--- src/rtl/gpu_rect_fill_pkg.sv ---
// Shared types and constants for the rectangle fill engine.
// Holds the FSM state encoding, the draw-mode encoding and the default screen geometry.
package gpu_rect_fill_pkg;

    typedef enum logic [1:0] {
        ST_IDLE  = 2'd0,
        ST_SETUP = 2'd1,
        ST_DRAW  = 2'd2,
        ST_DONE  = 2'd3
    } state_t;

    typedef enum logic {
        MODE_FILL    = 1'b0,
        MODE_OUTLINE = 1'b1
    } mode_t;

    localparam int DEF_SCREEN_W = 640;
    localparam int DEF_SCREEN_H = 400;
    localparam int DEF_ADDR_W   = 18;
    localparam int DEF_DATA_W   = 16;
    localparam int DEF_COORD_W  = 10;

    function automatic logic [31:0] clamp_max(input logic [31:0] v, input logic [31:0] lim);
        return (v > lim) ? lim : v;
    endfunction

endpackage

--- src/rtl/gpu_rect_scan.sv ---
// Pixel walker: steps x/y across the rectangle in row-major order and forms the SRAM address.
// The row base is multiplied once on load and then advanced by SCREEN_W per row.
module gpu_rect_scan
    import gpu_rect_fill_pkg::*;
#(
    parameter int SCREEN_W = DEF_SCREEN_W,
    parameter int ADDR_W   = DEF_ADDR_W,
    parameter int COORD_W  = DEF_COORD_W
) (
    input  logic               clk_i,
    input  logic               rst_i,
    input  logic               load_i,
    input  logic               step_i,
    input  mode_t              mode_i,
    input  logic [COORD_W-1:0] xmin_i,
    input  logic [COORD_W-1:0] xmax_i,
    input  logic [COORD_W-1:0] ymin_i,
    input  logic [COORD_W-1:0] ymax_i,
    output logic [ADDR_W-1:0]  addr_o,
    output logic               last_o
);

    logic [COORD_W-1:0] xmin_q, xmax_q, ymin_q, ymax_q, x_q, y_q;
    logic [COORD_W-1:0] xmin_d, xmax_d, ymin_d, ymax_d, x_d, y_d;
    logic [ADDR_W-1:0]  row_base_q, row_base_d;
    logic               outline_q, outline_d;
    logic               interior_row;

    assign last_o       = (x_q == xmax_q) && (y_q == ymax_q);
    assign addr_o       = row_base_q + ADDR_W'(x_q);
    assign interior_row = (y_q != ymin_q) && (y_q != ymax_q);

    always_comb begin
        xmin_d     = xmin_q;
        xmax_d     = xmax_q;
        ymin_d     = ymin_q;
        ymax_d     = ymax_q;
        x_d        = x_q;
        y_d        = y_q;
        row_base_d = row_base_q;
        outline_d  = outline_q;
        if (load_i) begin
            xmin_d     = xmin_i;
            xmax_d     = xmax_i;
            ymin_d     = ymin_i;
            ymax_d     = ymax_i;
            x_d        = xmin_i;
            y_d        = ymin_i;
            row_base_d = ADDR_W'(32'(ymin_i) * 32'(SCREEN_W));
            outline_d  = (mode_i == MODE_OUTLINE);
        end else if (step_i && !last_o) begin
            if (x_q == xmax_q) begin
                x_d        = xmin_q;
                y_d        = y_q + COORD_W'(1);
                row_base_d = row_base_q + ADDR_W'(SCREEN_W);
            end else if (outline_q && interior_row && (x_q == xmin_q)) begin
                // Outline interior rows skip straight from the left edge to the right edge.
                x_d = xmax_q;
            end else begin
                x_d = x_q + COORD_W'(1);
            end
        end
    end

    always_ff @(posedge clk_i or posedge rst_i) begin
        if (rst_i) begin
            xmin_q     <= '0;
            xmax_q     <= '0;
            ymin_q     <= '0;
            ymax_q     <= '0;
            x_q        <= '0;
            y_q        <= '0;
            row_base_q <= '0;
            outline_q  <= 1'b0;
        end else begin
            xmin_q     <= xmin_d;
            xmax_q     <= xmax_d;
            ymin_q     <= ymin_d;
            ymax_q     <= ymax_d;
            x_q        <= x_d;
            y_q        <= y_d;
            row_base_q <= row_base_d;
            outline_q  <= outline_d;
        end
    end

endmodule

--- src/rtl/gpu_rect_fill.sv ---
// Rectangle fill/outline engine writing pixels into SRAM during video blanking.
// Holds the command handshake, the IDLE/SETUP/DRAW/DONE sequencer and the registered SRAM port.
module gpu_rect_fill
    import gpu_rect_fill_pkg::*;
#(
    parameter int SCREEN_W = DEF_SCREEN_W,
    parameter int SCREEN_H = DEF_SCREEN_H,
    parameter int ADDR_W   = DEF_ADDR_W,
    parameter int DATA_W   = DEF_DATA_W,
    parameter int COORD_W  = DEF_COORD_W
) (
    input  logic               I_CLK,
    input  logic               I_RST,
    input  logic               I_VIDEO_ON,
    input  logic               I_CMD_VALID,
    output logic               O_CMD_READY,
    input  logic [COORD_W-1:0] I_CMD_X0,
    input  logic [COORD_W-1:0] I_CMD_Y0,
    input  logic [COORD_W-1:0] I_CMD_X1,
    input  logic [COORD_W-1:0] I_CMD_Y1,
    input  logic               I_CMD_MODE,
    input  logic [DATA_W-1:0]  I_CMD_COLOR,
    output logic [ADDR_W-1:0]  O_GPU_ADDR,
    output logic [DATA_W-1:0]  O_GPU_DATA,
    output logic               O_GPU_WRITE,
    output logic               O_GPU_READ,
    output logic               O_BUSY,
    output logic               O_DONE
);

    state_t             state_q;
    logic [COORD_W-1:0] x0_q, y0_q, x1_q, y1_q;
    mode_t              mode_q;
    logic [DATA_W-1:0]  color_q;
    logic               ready_q, busy_q, done_q, fin_q;
    logic               write_q;
    logic [ADDR_W-1:0]  addr_q;
    logic [DATA_W-1:0]  data_q;

    logic [COORD_W-1:0] x_lo, x_hi, y_lo, y_hi;
    logic [COORD_W-1:0] xmin_c, xmax_c, ymin_c, ymax_c;
    logic               issue;
    logic [ADDR_W-1:0]  scan_addr;
    logic               scan_last;

    // Corner ordering and clamping, consumed by the scanner while in SETUP.
    always_comb begin
        x_lo   = (x0_q <= x1_q) ? x0_q : x1_q;
        x_hi   = (x0_q <= x1_q) ? x1_q : x0_q;
        y_lo   = (y0_q <= y1_q) ? y0_q : y1_q;
        y_hi   = (y0_q <= y1_q) ? y1_q : y0_q;
        xmin_c = COORD_W'(clamp_max(32'(x_lo), 32'(SCREEN_W - 1)));
        xmax_c = COORD_W'(clamp_max(32'(x_hi), 32'(SCREEN_W - 1)));
        ymin_c = COORD_W'(clamp_max(32'(y_lo), 32'(SCREEN_H - 1)));
        ymax_c = COORD_W'(clamp_max(32'(y_hi), 32'(SCREEN_H - 1)));
    end

    // fin_q marks that the last pixel has been issued; DRAW lingers one cycle so it lands.
    assign issue = (state_q == ST_DRAW) && !fin_q && !I_VIDEO_ON;

    gpu_rect_scan #(
        .SCREEN_W (SCREEN_W),
        .ADDR_W   (ADDR_W),
        .COORD_W  (COORD_W)
    ) u_scan (
        .clk_i  (I_CLK),
        .rst_i  (I_RST),
        .load_i (state_q == ST_SETUP),
        .step_i (issue),
        .mode_i (mode_q),
        .xmin_i (xmin_c),
        .xmax_i (xmax_c),
        .ymin_i (ymin_c),
        .ymax_i (ymax_c),
        .addr_o (scan_addr),
        .last_o (scan_last)
    );

    always_ff @(posedge I_CLK or posedge I_RST) begin
        if (I_RST) begin
            state_q <= ST_IDLE;
            x0_q    <= '0;
            y0_q    <= '0;
            x1_q    <= '0;
            y1_q    <= '0;
            mode_q  <= MODE_FILL;
            color_q <= '0;
            ready_q <= 1'b1;
            busy_q  <= 1'b0;
            done_q  <= 1'b0;
            fin_q   <= 1'b0;
            write_q <= 1'b0;
            addr_q  <= '0;
            data_q  <= '0;
        end else begin
            write_q <= 1'b0;
            done_q  <= 1'b0;
            case (state_q)
                ST_IDLE: begin
                    if (I_CMD_VALID && ready_q) begin
                        x0_q    <= I_CMD_X0;
                        y0_q    <= I_CMD_Y0;
                        x1_q    <= I_CMD_X1;
                        y1_q    <= I_CMD_Y1;
                        mode_q  <= mode_t'(I_CMD_MODE);
                        color_q <= I_CMD_COLOR;
                        ready_q <= 1'b0;
                        busy_q  <= 1'b1;
                        state_q <= ST_SETUP;
                    end
                end
                ST_SETUP: begin
                    fin_q   <= 1'b0;
                    state_q <= ST_DRAW;
                end
                ST_DRAW: begin
                    if (fin_q) begin
                        done_q  <= 1'b1;
                        state_q <= ST_DONE;
                    end else if (issue) begin
                        write_q <= 1'b1;
                        addr_q  <= scan_addr;
                        data_q  <= color_q;
                        fin_q   <= scan_last;
                    end
                end
                ST_DONE: begin
                    ready_q <= 1'b1;
                    busy_q  <= 1'b0;
                    state_q <= ST_IDLE;
                end
                default: state_q <= ST_IDLE;
            endcase
        end
    end

    assign O_CMD_READY = ready_q;
    assign O_BUSY      = busy_q;
    assign O_DONE      = done_q;
    assign O_GPU_WRITE = write_q;
    assign O_GPU_ADDR  = addr_q;
    assign O_GPU_DATA  = data_q;
    assign O_GPU_READ  = 1'b0;

endmodule

--- config.mk ---
export PLATFORM = ihp-sg13g2
export DESIGN_NAME = gpu_rect_fill
export DESIGN_NICKNAME = d
export VERILOG_FILES = /design/src/rtl/gpu_rect_fill_pkg.sv /design/src/rtl/gpu_rect_scan.sv /design/src/rtl/gpu_rect_fill.sv
export SDC_FILE = /design/constraint.sdc
export NUM_CORES = 1
export LEC_CHECK = 0
export ABC_AREA = 1
export ABC_CLOCK_PERIOD_IN_PS = 3200
export BUFFER_PORTS_ARGS = -buffer_cell sg13g2_buf_2
export CORE_ASPECT_RATIO = 0.8
export CORE_MARGIN = 24
export CORE_UTILIZATION = 40
export DETAILED_ROUTE_END_ITERATION = 10
export HOLD_SLACK_MARGIN = 0.03
export PLACE_DENSITY_LB_ADDON = 0.05
export SETUP_SLACK_MARGIN = 0.3
export SLEW_MARGIN = 20
export SYNTH_ARGS = -nofsm -noshare
export SYNTH_HDL_FRONTEND = slang
export SYNTH_SLANG_ARGS = --single-unit
--- constraint.sdc ---
create_clock -name I_CLK -period 3.2 [get_ports I_CLK]
set_input_delay 0.32 -clock I_CLK [delete_from_list [all_inputs] [get_ports I_CLK]]
set_output_delay 0.32 -clock I_CLK [all_outputs]
set_load 0.005 [all_outputs]
==> results of run 1 <==
[cell families after synthesis]
logic type / share of synthesized area, %
compound gates: 16.52
simple gates: 17.66
flops: 50.54
mux: 4.456
xor+xnor: 3.119
buf+inv: 7.665
other cells: 0.04456
[state kept, by name, indices dropped and copies added (netlist names), 2 cells and up]
register / cells
u_scan.xmax_q: 10
u_scan.row_base_q: 11
state_q: 2
O_GPU_DATA: 16
u_scan.x_q: 10
u_scan.y_q: 10
x1_q: 10
y1_q: 10
y0_q: 10
color_q: 16
O_GPU_ADDR: 18
u_scan.xmin_q: 10
u_scan.ymax_q: 9
u_scan.ymin_q: 9
x0_q: 10
[metrics by stage]
step / power, mW / hold slack (ns) / instance area, um2 / cells
detailed placement: 8.217 / 0.2839 / 17420 / 1212
CTS: 10.46 / 0.09875 / 18970 / 1269
global route: 11.25 / 0.09868 / 19120 / 1283
floorplan: 7.174 / 0.2680 / 16290 / 1078
global placement: 8.211 / 0.2799 / 17420 / 1212
finish: 10.56 / 0.1242 / 19120 / 1283
[routing by layer]
| metal | vias to the layer above | track usage, % | part of all wire, % |
|---|---|---|---|
| Metal3 | 58 | 13.96 | 53 |
| Metal5 | - | 0 | 0 |
| Metal1 | 4107 | - | - |
| Metal4 | 0 | 0 | 0.98 |
| Metal2 | 3489 | 14.78 | 46 |
[how the worst max path moves through the flow]
stage	startpoint	to	slack, ns	depth (start not counted)
global route	y1_q[2]$_DFFE_PP0P_	u_scan.row_base_q[16]$_DFFE_PP0P_	0.22	27
CTS	y1_q[9]$_DFFE_PP0P_	u_scan.row_base_q[16]$_DFFE_PP0P_	0.32	25
detailed placement	y1_q[9]$_DFFE_PP0P_	u_scan.row_base_q[16]$_DFFE_PP0P_	0.35	25
global placement	y0_q[9]$_DFFE_PP0P_	u_scan.row_base_q[16]$_DFFE_PP0P_	0.44	25
finish	y1_q[9]$_DFFE_PP0P_	u_scan.row_base_q[16]$_DFFE_PP0P_	0.50	26
floorplan	y0_q[5]$_DFFE_PP0P_	u_scan.row_base_q[16]$_DFFE_PP0P_	0.86	29
[cells in the mapped netlist, drive strengths merged]
cell type  instances  area share [%]
dfrbpq           168              51
inv              160             5.6
nand2            139             6.6
nor2             132             5.9
a21oi            112             6.3
o21ai             89             5.0
a22oi             52             3.5
buf               44             2.1
mux2              40             4.5
nand3             26             1.4
xnor2             23             2.0
nand4             14            0.94
a21o              12            0.94
xor2              12             1.1
a221oi            10            0.89
nand2b            10            0.56
nor3              10            0.69
nor2b              9            0.50
nor4               7            0.47
and2               4            0.22
nand3b             3            0.23
or2                1           0.056
tielo              1           0.045
[power breakdown]
part           switching, mW  internal, mW
clock                  0.713          1.49
sequential             0.423          4.06
combinational           2.33          1.54
[layout make-up]
class                           count  share of cell area (%)
Clock buffer                       49                   7.868
Tie cell                            1                 0.03797
Timing Repair Buffer              192                   8.400
Multi-Input combinational cell    705                   35.62
Sequential cell                   168                   43.07
Inverter                          160                   4.774
Clock inverter                      8                  0.2278
[worst max-delay path, delay by kind of cell (launching register included)]
family	cells	cell delay, ns
AOI/OAI and AO/OA	4	0.45
buffers and inverters	4	0.30
DFF	1	0.21
and+or+nand+nor	18	1.64
[what timing repair did]
action | in CTS | in global routing
gates resized for setup | 0 | 8
setup buffers | 0 | 14
endpoints found under the setup margin | 0 | 5
==> impl_metrics.sql, run 1 <==
INSERT INTO impl_metrics (metric_group, metric, value, unit) VALUES
('run_status', 'status', 'finished, violations left', ''),
('run_status', 'failed_checks', 'fanout limit', ''),
('logic_synthesis', 'syn_area_per_cell', '15.11', 'um2'),
('placement', 'hpwl', '26880', 'um'),
('logic_synthesis', 'post_synthesis_cell_count', '1078', ''),
('detailed_routing', 'metal4WireLength', '335', 'um'),
('finish', 'layout.cells.most_common', 'dfrbpq_1', ''),
('floorplanning', 'io-pin-count', '100', ''),
('global_route', 'grt_antenna_before_repair', '0', ''),
('timing', 'hold_viol', '0', ''),
('worst_setup_path', 'slowest_delay', '0.24', 'ns'),
('detailed_routing', 'detail_route.wl_per_cell', '26.63', 'um'),
('timing', 'period_share', '84.29', '%'),
('floorplanning', 'dieHeight', '228.5', 'um'),
('finish', 'number_of_diodes', '0', ''),
('worst_setup_path', 'critPathLaunchType', 'flip-flop', ''),
('worst_setup_path', 'worst-r2r-setup-slack', '0.50', 'ns'),
('clock_network', 'inserted_clock_buffers', '49', ''),
('logic_synthesis', 'synth-seq-cells', '168', ''),
('clock_network', 'numClockSinks', '168', ''),
('pwr', 'vdd.ir_drop.worst', '17.92', 'mV'),
('finish', 'layout.nets', '1338', ''),
('finish', 'postLayoutCoreUtil', '47.70', '%'),
('worst_setup_path', 'reg2reg_depth', '26', ''),
('placement', 'gp_congestion', '0.4936', ''),
('worst_setup_path', 'arrival_worst_endpoint', '2.94', 'ns'),
('worst_setup_path', 'worstReg2RegEnd', 'u_scan.row_base_q[16]$_DFFE_PP0P_', ''),
('detailed_routing', 'wl', '34170', 'um'),
('global_route', 'global_route.usage.total', '7.184', '%'),
('global_route', 'grt_first_pass_wirelength', '52610', 'um'),
('timing', 'timing.slew.headroom', '74.44', '%'),
('finish', 'footprint_of_the_multi_input_gates', '6809', 'um2'),
('floorplanning', 'tap_cells', '0', ''),
('detailed_routing', 'metal3WireLength', '18210', 'um'),
('clock_network', 'htree_levels', '5', ''),
('detailed_routing', 'firstDrtPassIters', '4', ''),
('clock_network', 'later_pin_clock_latency_in_the_skew_report', '0.38', 'ns'),
('pwr', 'power_per_standard_cell_area', '552.2', 'nW/um2'),
('clock_network', 'cts.root.buffer_cell', 'buf_8', ''),
('worst_setup_path', 'cp_slowest_cell', 'nand4_1', ''),
('detailed_routing', 'wl_metal2', '15620', 'um'),
('timing', 'final.setup_skew', '0.009854', 'ns'),
('clock_network', 'hold_buffers', '0', ''),
('global_route', 'grt_start_max_net_pins', '17', ''),
('hold_path', 'hold_class', 'input port to flip-flop', ''),
('floorplanning', 'floorplan.core_area', '40080', 'um2'),
('finish', 'num-fill-cells', '2429', ''),
('global_route', 'grt-ovfl-total', '0', ''),
('timing', 'final_layout_setup_total_negative_slack', '0', 'ns'),
('clock_network', 'max-clock-path-buffers', '3', ''),
('worst_setup_path', 'critical_path_peak_fanout', '8', ''),
('floorplanning', 'die_w', '273.6', 'um'),
('timing', 'clock.fmax', '370.7', 'MHz'),
('logic_synthesis', 'synthDistinctLibCells', '32', ''),
('hold_path', 'worst_hold_path.endpoint', 'y0_q[3]$_DFFE_PP0P_', ''),
('worst_setup_path', 'crit_type', 'flip-flop to flip-flop', ''),
('flow_run', 'maxCapViolCount', '0', ''),
('detailed_routing', 'drt_iter0_markers', '268', ''),
('worst_setup_path', 'crit-reg2reg-launch', 'y1_q[9]$_DFFE_PP0P_', ''),
('detailed_routing', 'drc_errors', '0', ''),
('timing', 'finalCriticalPeriod', '2.697', 'ns'),
('logic_synthesis', 'synthesis.yosys.warnings', '1', ''),
('pwr', 'power.leakage', '1413', 'nW'),
('worst_setup_path', 'timing.critical_path.to_type', 'flip-flop', ''),
('clock_network', 'tritoncts', 'done', ''),
('hold_path', 'timing.hold.worst_path_depth', '3', ''),
('logic_synthesis', 'seq_area_frac_synth', '50.54', '%'),
('worst_setup_path', 'critPathRequiredTime', '3.45', 'ns'),
('timing', 'timing.final.ws_setup', '0.5027', 'ns'),
('timing', 'number_of_max_fanout_violations_in_the_final_report', '1', ''),
('timing', 'rsz0062_at_grt', 'false', '');
Power figures use the tool's default switching activity.
==> run 2, diff against run 1 <==
--- a/config.mk
+++ b/config.mk
@@ -5,8 +5,8 @@
 export SDC_FILE = /design/constraint.sdc
 export NUM_CORES = 1
 export LEC_CHECK = 0
-export ABC_AREA = 1
-export ABC_CLOCK_PERIOD_IN_PS = 3200
+export ABC_AREA = 0
+export ABC_CLOCK_PERIOD_IN_PS = 2500
 export BUFFER_PORTS_ARGS = -buffer_cell sg13g2_buf_2
 export CORE_ASPECT_RATIO = 0.8
 export CORE_MARGIN = 24
==> constraint.sdc (replaced) <==
create_clock -name I_CLK -period 2.5 [get_ports I_CLK]
set_input_delay 0.25 -clock I_CLK [delete_from_list [all_inputs] [get_ports I_CLK]]
set_output_delay 0.25 -clock I_CLK [all_outputs]
set_load 0.005 [all_outputs]
==> impl_metrics.sql, run 2 <==
INSERT INTO impl_metrics (metric_group, metric, value, unit) VALUES
('timing', 'hold_viol', '0', ''),
('detailed_routing', 'viasPerCell', '6.253', ''),
('worst_setup_path', 'worst-r2r-setup-slack', '0.43', 'ns'),
('timing', 'finalCriticalPeriod', '2.065', 'ns'),
('timing', 'final.setup_skew', '0.007521', 'ns'),
('clock_network', 'cts.root.buffer_cell', 'buf_8', ''),
('logic_synthesis', 'synth_common_cells', 'dfrbpq_1, o21ai_1, mux2_1', ''),
('finish', 'postLayoutCoreUtil', '47.06', '%'),
('logic_synthesis', 'yosysTopAreaCell', 'dfrbpq_1', ''),
('worst_setup_path', 'critical_path_peak_fanout', '7', ''),
('hold_path', 'timing.hold.worst_path_depth', '3', ''),
('timing', 'period_share', '82.62', '%'),
('placement', 'gp_congestion', '0.5015', ''),
('placement', 'io_buffers', '98', ''),
('global_route', 'grt_first_pass_wirelength', '56760', 'um'),
('logic_synthesis', 'seq_area_frac_synth', '47.38', '%'),
('pwr', 'vdd.ir_drop.worst', '8.612', 'mV'),
('clock_network', 'htree_levels', '5', ''),
('hold_path', 'worst_hold_path.endpoint', 'y1_q[4]$_DFFE_PP0P_', ''),
('timing', 'timing_max_transition_violations_final', '0', ''),
('detailed_routing', 'metal3WireLength', '17240', 'um'),
('detailed_routing', 'firstDrtPassIters', '6', ''),
('detailed_routing', 'metal4WireLength', '408', 'um'),
('worst_setup_path', 'slowest_delay', '0.26', 'ns'),
('logic_synthesis', 'synth_top_flop_cell', 'dfrbpq_1', ''),
('logic_synthesis', 'synth_most_common_cell', 'dfrbpq_1', ''),
('finish', 'flow.area_growth_from_synthesis', '14.42', '%'),
('placement', 'hpwl', '28390', 'um'),
('logic_synthesis', 'syn_area_per_cell', '16.37', 'um2'),
('finish', 'layout.nets', '1290', ''),
('timing', 'report.final.setup_viol', '0', ''),
('detailed_routing', 'detail_route.wl_per_cell', '29.59', 'um'),
('clock_network', 'max-clock-path-buffers', '3', ''),
('flow_run', 'maxCapViolCount', '0', ''),
('worst_setup_path', 'cp_slowest_cell', 'mux2_1', ''),
('finish', 'number_of_diodes', '0', ''),
('run_status', 'failed_checks', 'fanout limit', ''),
('logic_synthesis', 'synth-seq-cells', '168', ''),
('worst_setup_path', 'reg2reg_depth', '12', ''),
('run_status', 'status', 'finished, violations left', ''),
('clock_network', 'inserted_clock_buffers', '49', ''),
('worst_setup_path', 'crit_type', 'flip-flop to flip-flop', ''),
('worst_setup_path', 'critPathLaunchType', 'flip-flop', ''),
('global_route', 'number_of_global_route_vias_before_repair', '8104', ''),
('logic_synthesis', 'synthDistinctLibCells', '34', ''),
('logic_synthesis', 'synth.top_cell.area_share', '47.38', '%'),
('worst_setup_path', 'arrival_worst_endpoint', '2.31', 'ns'),
('logic_synthesis', 'post_synthesis_cell_count', '1061', ''),
('hold_path', 'hold_path_startpoint', 'I_CMD_Y1[4]', ''),
('worst_setup_path', 'timing.critical_path.to_type', 'flip-flop', ''),
('logic_synthesis', 'post_synthesis_net_count', '1122', ''),
('hold_path', 'hold_class', 'input port to flip-flop', ''),
('logic_synthesis', 'syn-cell-area', '17370', 'um2'),
('finish', 'layout_common_cells', 'dfrbpq_1, o21ai_1, buf_2', ''),
('finish', 'num-fill-cells', '2521', ''),
('floorplanning', 'dieHeight', '234.4', 'um'),
('finish', 'final_layout_size_suffix_gt1_share', '13.28', '%'),
('worst_setup_path', 'crit_path_cell_trace', 'nor2b_2, nor3_1, nor2b_1, a22oi_1, o21ai_1, buf_2, buf_1, mux2_1, and3_2, or3_1, a221oi_1, nand3b_1', ''),
('timing', 'timing.slew.headroom', '80.40', '%'),
('worst_setup_path', 'worstReg2RegEnd', 'u_scan.row_base_q[15]$_DFFE_PP0P_', ''),
('floorplanning', 'num_rows', '48', ''),
('timing', 'final_layout_setup_total_negative_slack', '0', 'ns'),
('floorplanning', 'die_area', '65870', 'um2'),
('detailed_routing', 'wl', '36550', 'um'),
('detailed_routing', 'wl_metal2', '18900', 'um'),
('finish', 'flip_flop_count_of_the_largest_register_all_copies_and_words_added', '18', ''),
('logic_synthesis', 'yosys-top-cells-area', 'dfrbpq_1, mux2_1, o21ai_1', ''),
('floorplanning', 'tap_cells', '0', ''),
('detailed_routing', 'vias', '7722', ''),
('floorplanning', 'starting_density_of_the_core', '41.13', '%'),
('timing', 'tightest_slew', '0.4914', 'ns'),
('timing', 'clock.fmax', '484.2', 'MHz'),
('worst_setup_path', 'crit-reg2reg-launch', 'y0_q[7]$_DFFE_PP0P_', ''),
('clock_network', 'clock_pin_slew_reported_for_the_worst_setup_and_hold_paths_after_clock_tree_synthesis', '0.03', 'ns'),
('clock_network', 'numClockSinks', '168', ''),
('global_route', 'global_route.usage.total', '7.306', '%'),
('detailed_routing', 'drt_iter0_markers', '312', ''),
('global_route', 'grt_antenna_before_repair', '0', ''),
('logic_synthesis', 'synthesis.yosys.warnings', '1', ''),
('worst_setup_path', 'critPathRequiredTime', '2.75', 'ns'),
('timing', 'rsz0062_at_grt', 'true', ''),
('clock_network', 'later_pin_clock_latency_in_the_skew_report', '0.37', 'ns'),
('pwr', 'power.leakage', '1507', 'nW'),
('global_route', 'grt-ovfl-total', '0', ''),
('detailed_routing', 'antenna_violating_nets_post_route', '0', ''),
('floorplanning', 'io-pin-count', '100', ''),
('detailed_routing', 'drc_errors', '0', ''),
('floorplanning', 'die_w', '281', 'um'),
('global_route', 'grt_start_max_net_pins', '17', ''),
('timing', 'number_of_max_fanout_violations_in_the_final_report', '1', ''),
('finish', 'layout.cells.most_common', 'dfrbpq_1', ''),
('floorplanning', 'floorplan.core_area', '42240', 'um2'),
('pwr', 'power_per_standard_cell_area', '698.3', 'nW/um2'),
('clock_network', 'tritoncts', 'done', '');
[run 2: cell types whose count changed in the layout (fill, tap and decap cells not counted), sizes merged, moves of 20 or more]
cell and change:
inv -93, mux2 +48, nand2b +20, nand2 -51, xnor2 +36, nor2 -45
a21oi -48
[run 2: critical path: cells and delay by family (launching register included)]
| kind | cells | cell delay, ns |
|---|---|---|
| AND/OR/NAND/NOR | 6 | 0.81 |
| multiplexers | 1 | 0.26 |
| AO/OA/AOI/OAI | 3 | 0.44 |
| flip-flops | 1 | 0.20 |
| buffers and inverters | 2 | 0.22 |
[run 2: layout make-up]
class / instances / area, um2 / share of cell area, %
clock buffers: 49 / 1504 / 7.567
clock inverters: 8 / 43.55 / 0.2191
inverters: 67 / 366.5 / 1.844
multi-input cells: 728 / 7911 / 39.80
flip-flops and latches: 168 / 8234 / 41.42
tie cells: 1 / 7.258 / 0.03651
repair buffers: 214 / 1813 / 9.118
[run 2: cell families (layout without fill, tap and decap cells)]
family	Yosys count	count (layout)	share of synthesized area [%]
simple gates	310	310	15.03
xor+xnor	86	86	7.186
buf+inv	164	338	7.134
compound gates	244	244	14.04
flops	168	168	47.38
mux	88	88	9.191
other cells	1	1	0.04178
[run 2: what timing repair did]
| item | 4_1_cts | 5_1_grt |
|---|---|---|
| hold endpoints to repair | 6 | 0 |
| pin swaps | 1 | 8 |
| endpoints found under the setup margin | 1 | 21 |
| gates resized for setup | 0 | 6 |
| hold buffers | 6 | 0 |
| setup buffers | 2 | 13 |
[run 2: layer usage]
metal / track usage, % / up-vias / part of all wire, %
Metal4: 0 / 0 / 1.1
Metal2: 17.26 / 3562 / 52
Metal3: 12.46 / 87 / 47
Metal5: 0 / - / 0
Metal1: - / 4073 / -
[run 2: how the worst max path moves through the flow]
stage / startpoint / end / slack, ns / cells past startpoint
3_5_place_dp: y0_q[6]$_DFFE_PP0P_ / u_scan.row_base_q[15]$_DFFE_PP0P_ / 0.31 / 11
2_1_floorplan: I_RST / O_BUSY$_DFFE_PP0P_ / 0.59 / 1
4_1_cts: y0_q[6]$_DFFE_PP0P_ / u_scan.row_base_q[15]$_DFFE_PP0P_ / 0.35 / 10
6_report: y0_q[7]$_DFFE_PP0P_ / u_scan.row_base_q[15]$_DFFE_PP0P_ / 0.43 / 12
5_1_grt: y1_q[7]$_DFFE_PP0P_ / u_scan.row_base_q[15]$_DFFE_PP0P_ / 0.28 / 12
3_3_place_gp: y0_q[6]$_DFFE_PP0P_ / u_scan.row_base_q[15]$_DFFE_PP0P_ / 0.40 / 11
[run 2: power by group]
group          total [mW]  internal, mW  switching, mW
logic                4.96          2.30           2.66
registers            6.10          5.32          0.780
clock network        2.82          1.91          0.913
total                13.9          9.53           4.35
[run 2: metrics by stage]
stage	power (mW)	cells	instance area (um2)	hold WS (ns)	setup WS, ns
floorplan	9.768	1061	17370	0.2699	0.5877
global placement	10.99	1157	18090	0.2738	0.4049
detailed placement	10.97	1157	18090	0.2780	0.3133
CTS	13.85	1222	19750	0.03195	0.3528
global route	14.77	1235	19880	0.03754	0.2774
finish	13.88	1235	19880	0.04831	0.4346
==> run 3, diff against run 2 <==
--- a/config.mk
+++ b/config.mk
@@ -5,8 +5,8 @@
 export SDC_FILE = /design/constraint.sdc
 export NUM_CORES = 1
 export LEC_CHECK = 0
-export ABC_AREA = 0
-export ABC_CLOCK_PERIOD_IN_PS = 2500
+export ABC_AREA = 1
+export ABC_CLOCK_PERIOD_IN_PS = 1800
 export BUFFER_PORTS_ARGS = -buffer_cell sg13g2_buf_2
 export CORE_ASPECT_RATIO = 0.8
 export CORE_MARGIN = 24
==> constraint.sdc (replaced) <==
create_clock -name I_CLK -period 1.8 [get_ports I_CLK]
set_input_delay 0.18 -clock I_CLK [delete_from_list [all_inputs] [get_ports I_CLK]]
set_output_delay 0.18 -clock I_CLK [all_outputs]
set_load 0.005 [all_outputs]
==> impl_metrics.sql, run 3 (synthesis gave the netlist of run 1 again) <==
INSERT INTO impl_metrics (metric_group, metric, value, unit) VALUES
('worst_setup_path', 'crit_type', 'flip-flop to flip-flop', ''),
('finish', 'number_of_diodes', '0', ''),
('timing', 'period_share', '133.0', '%'),
('worst_setup_path', 'critical_path_peak_fanout', '7', ''),
('placement', 'io_buffers', '98', ''),
('pwr', 'share_seq_of_total_power', '36.0', '%'),
('finish', 'flip_flop_count_of_the_largest_register_all_copies_and_words_added', '18', ''),
('floorplanning', 'die_area', '62520', 'um2'),
('detailed_routing', 'viasPerCell', '5.473', ''),
('pwr', 'power_per_standard_cell_area', '969.6', 'nW/um2'),
('floorplanning', 'die_w', '273.6', 'um'),
('pwr', 'totalPowerFinal', '22.28', 'mW'),
('timing', 'tightest_slew', '0.2455', 'ns'),
('global_route', 'grt_start_max_net_pins', '17', ''),
('clock_network', 'htree_levels', '5', ''),
('global_route', 'global_route.usage.total', '8.043', '%'),
('flow_run', 'maxCapViolCount', '0', ''),
('pwr', 'vdd.ir_drop.worst', '25.98', 'mV'),
('global_route', 'number_of_global_route_vias_before_repair', '9214', ''),
('finish', 'num-fill-cells', '2244', ''),
('clock_network', 'later_pin_clock_latency_in_the_skew_report', '0.38', 'ns'),
('placement', 'gp_congestion', '0.5102', ''),
('placement', 'worst_slack_placed', '-0.6041', 'ns'),
('placement', 'hpwl', '28430', 'um'),
('run_status', 'status', 'finished, violations left', ''),
('detailed_routing', 'firstDrtPassIters', '5', ''),
('timing', 'timing.final.ws_setup', '-0.5947', 'ns'),
('worst_setup_path', 'slowest_delay', '0.20', 'ns'),
('timing', 'finalCriticalPeriod', '2.395', 'ns'),
('timing', 'final.setup_skew', '0.007353', 'ns'),
('worst_setup_path', 'critPathLaunchType', 'flip-flop', ''),
('worst_setup_path', 'critPathRequiredTime', '2.05', 'ns'),
('pwr', 'switching_power', '7.310', 'mW'),
('floorplanning', 'tap_cells', '0', ''),
('global_route', 'global_route.usage.metal4', '0.1740', '%'),
('pwr', 'combPwrFrac', '46.3', '%'),
('floorplanning', 'starting_density_of_the_core', '40.64', '%'),
('global_route', 'grt-ovfl-total', '0', ''),
('hold_path', 'hold_class', 'input port to asynchronous set/reset pin', ''),
('worst_setup_path', 'timing.critical_path.to_type', 'flip-flop', ''),
('worst_setup_path', 'cp_common_cell', 'nand2_2', ''),
('timing', 'clock.fmax', '417.6', 'MHz'),
('timing', 'hold_viol', '0', ''),
('clock_network', 'inserted_clock_buffers', '49', ''),
('clock_network', 'clock_pin_slew_reported_for_the_worst_setup_and_hold_paths_after_clock_tree_synthesis', '0.03', 'ns'),
('detailed_routing', 'drt_iter0_markers', '307', ''),
('placement', 'number_of_cells_in_the_design_after_placement', '1348', ''),
('detailed_routing', 'drc_errors', '0', ''),
('finish', 'final_layout_size_suffix_gt1_share', '24.13', '%'),
('floorplanning', 'io-pin-count', '100', ''),
('run_status', 'failed_checks', 'fanout limit, setup timing', ''),
('detailed_routing', 'vias', '8845', ''),
('timing', 'number_of_max_fanout_violations_in_the_final_report', '1', ''),
('floorplanning', 'floorplan.core_area', '40080', 'um2'),
('timing', 'report.final.setup_viol', '29', ''),
('finish', 'layout.nets', '1670', ''),
('finish', 'post_layout_nonfiller_instances', '1616', ''),
('floorplanning', 'num_rows', '47', ''),
('finish', 'layout_common_cells', 'buf_1, buf_2, dfrbpq_1', ''),
('pwr', 'power_switching_share', '32.82', '%'),
('clock_network', 'cts.root.buffer_cell', 'buf_8', ''),
('worst_setup_path', 'arrival_worst_endpoint', '2.64', 'ns'),
('worst_setup_path', 'cp_slowest_cell', 'dfrbpq_2', ''),
('global_route', 'globalRoutemetal3Util', '14.77', '%'),
('finish', 'layout.cells.most_common', 'buf_1', ''),
('global_route', 'gr-max-usage-layer', 'Metal2', ''),
('global_route', 'gr-usage-metal2', '17.49', '%'),
('pwr', 'internal_power', '14.97', 'mW'),
('floorplanning', 'dieHeight', '228.5', 'um'),
('detailed_routing', 'antenna_violating_nets_post_route', '0', ''),
('detailed_routing', 'detail_route.wl_per_cell', '23.91', 'um'),
('detailed_routing', 'wl', '38630', 'um'),
('clock_network', 'tritoncts', 'done', ''),
('global_route', 'grt_antenna_before_repair', '0', ''),
('timing', 'timing.slew.headroom', '90.21', '%'),
('finish', 'flow.area_growth_from_synthesis', '41.06', '%'),
('clock_network', 'numClockSinks', '168', ''),
('clock_network', 'max-clock-path-buffers', '3', ''),
('timing', 'timing_max_transition_violations_final', '0', ''),
('global_route', 'grt_first_pass_wirelength', '59060', 'um'),
('pwr', 'pwr-share-clk', '17.7', '%'),
('pwr', 'power.leakage', '1230', 'nW'),
('timing', 'rsz0062_at_grt', 'true', '');
[run 3: worst paths after layout]
| path | depth (start not counted) | from | end | slack [ns] |
|---|---|---|---|---|
| min in group I_CLK | 5 | I_VIDEO_ON | O_GPU_DATA[4]$_DFFE_PP0P_ | 0.21 |
| max in group asynchronous | 5 | I_RST | u_scan.ymax_q[6]$_DFFE_PP0P_ | 1.09 |
| hold reg to reg | 2 | O_GPU_ADDR[11]$_DFFE_PP0P_ | O_GPU_ADDR[11]$_DFFE_PP0P_ | 0.29 |
| setup / recovery | 31 | y1_q[5]$_DFFE_PP0P_ | u_scan.row_base_q[16]$_DFFE_PP0P_ | -0.59 |
| setup reg to reg | 31 | y1_q[5]$_DFFE_PP0P_ | u_scan.row_base_q[16]$_DFFE_PP0P_ | -0.59 |
| hold / removal | 2 | I_RST | x1_q[5]$_DFFE_PP0P_ | 0.07 |
[run 3: metrics by stage]
stage	hold slack (ns)	utilization [%]	cell area, um2	setup TNS, ns
after global placement	0.2786	46.52	18650	-2.938
after CTS	0.05778	55.79	22360	-4.090
final	0.07332	57.32	22980	-4.867
after global routing	0.05429	57.32	22980	-9.814
after detailed placement	0.2862	46.52	18650	-3.649
after floorplan	0.2680	-	16500	-2.329
[run 3: repair_timing]
| item | CTS | global route |
|---|---|---|
| setup buffers | 118 | 35 |
| resized for setup | 92 | 85 |
| pin swaps | 63 | 60 |
| endpoints found under the setup margin | 70 | 77 |
| hold buffers | 57 | 0 |
| hold endpoints to repair | 57 | 0 |
[run 3: layout make-up]
| cell class | instances | area (um2) | area share (%) |
|---|---|---|---|
| flip-flops and latches | 168 | 8277 | 36.03 |
| multi-input cells | 705 | 7103 | 30.92 |
| repair buffers | 524 | 5039 | 21.93 |
| clock buffers | 50 | 1511 | 6.578 |
| inverters | 160 | 994.3 | 4.328 |
| clock inverters | 8 | 43.55 | 0.1895 |
| tie cells | 1 | 7.258 | 0.03159 |
[run 3: critical path, delay by kind of cell (launching register included)]
kind,cells,cell delay [ns]
flops,1,0.20
simple gates,24,1.50
xor+xnor,1,0.12
buf+inv,3,0.17
compound gates,3,0.32
[run 3: per-layer routing]
layer	wire length, um	vias to the layer above
Metal3	19150	172
Metal1	-	4780
Metal4	1049	0
Metal5	0	-
Metal2	18430	3893
[run 3: power by group through the flow]
stage	clock (mW)	combinational [mW]	sequential (mW)
3_3_place_gp	0	7.73	8.01
3_5_place_dp	0	7.79	8.03
5_1_grt	4.17	11.4	8.15
4_1_cts	3.99	9.30	8.02
2_1_floorplan	0	5.18	7.77
6_report	3.95	10.3	8.01
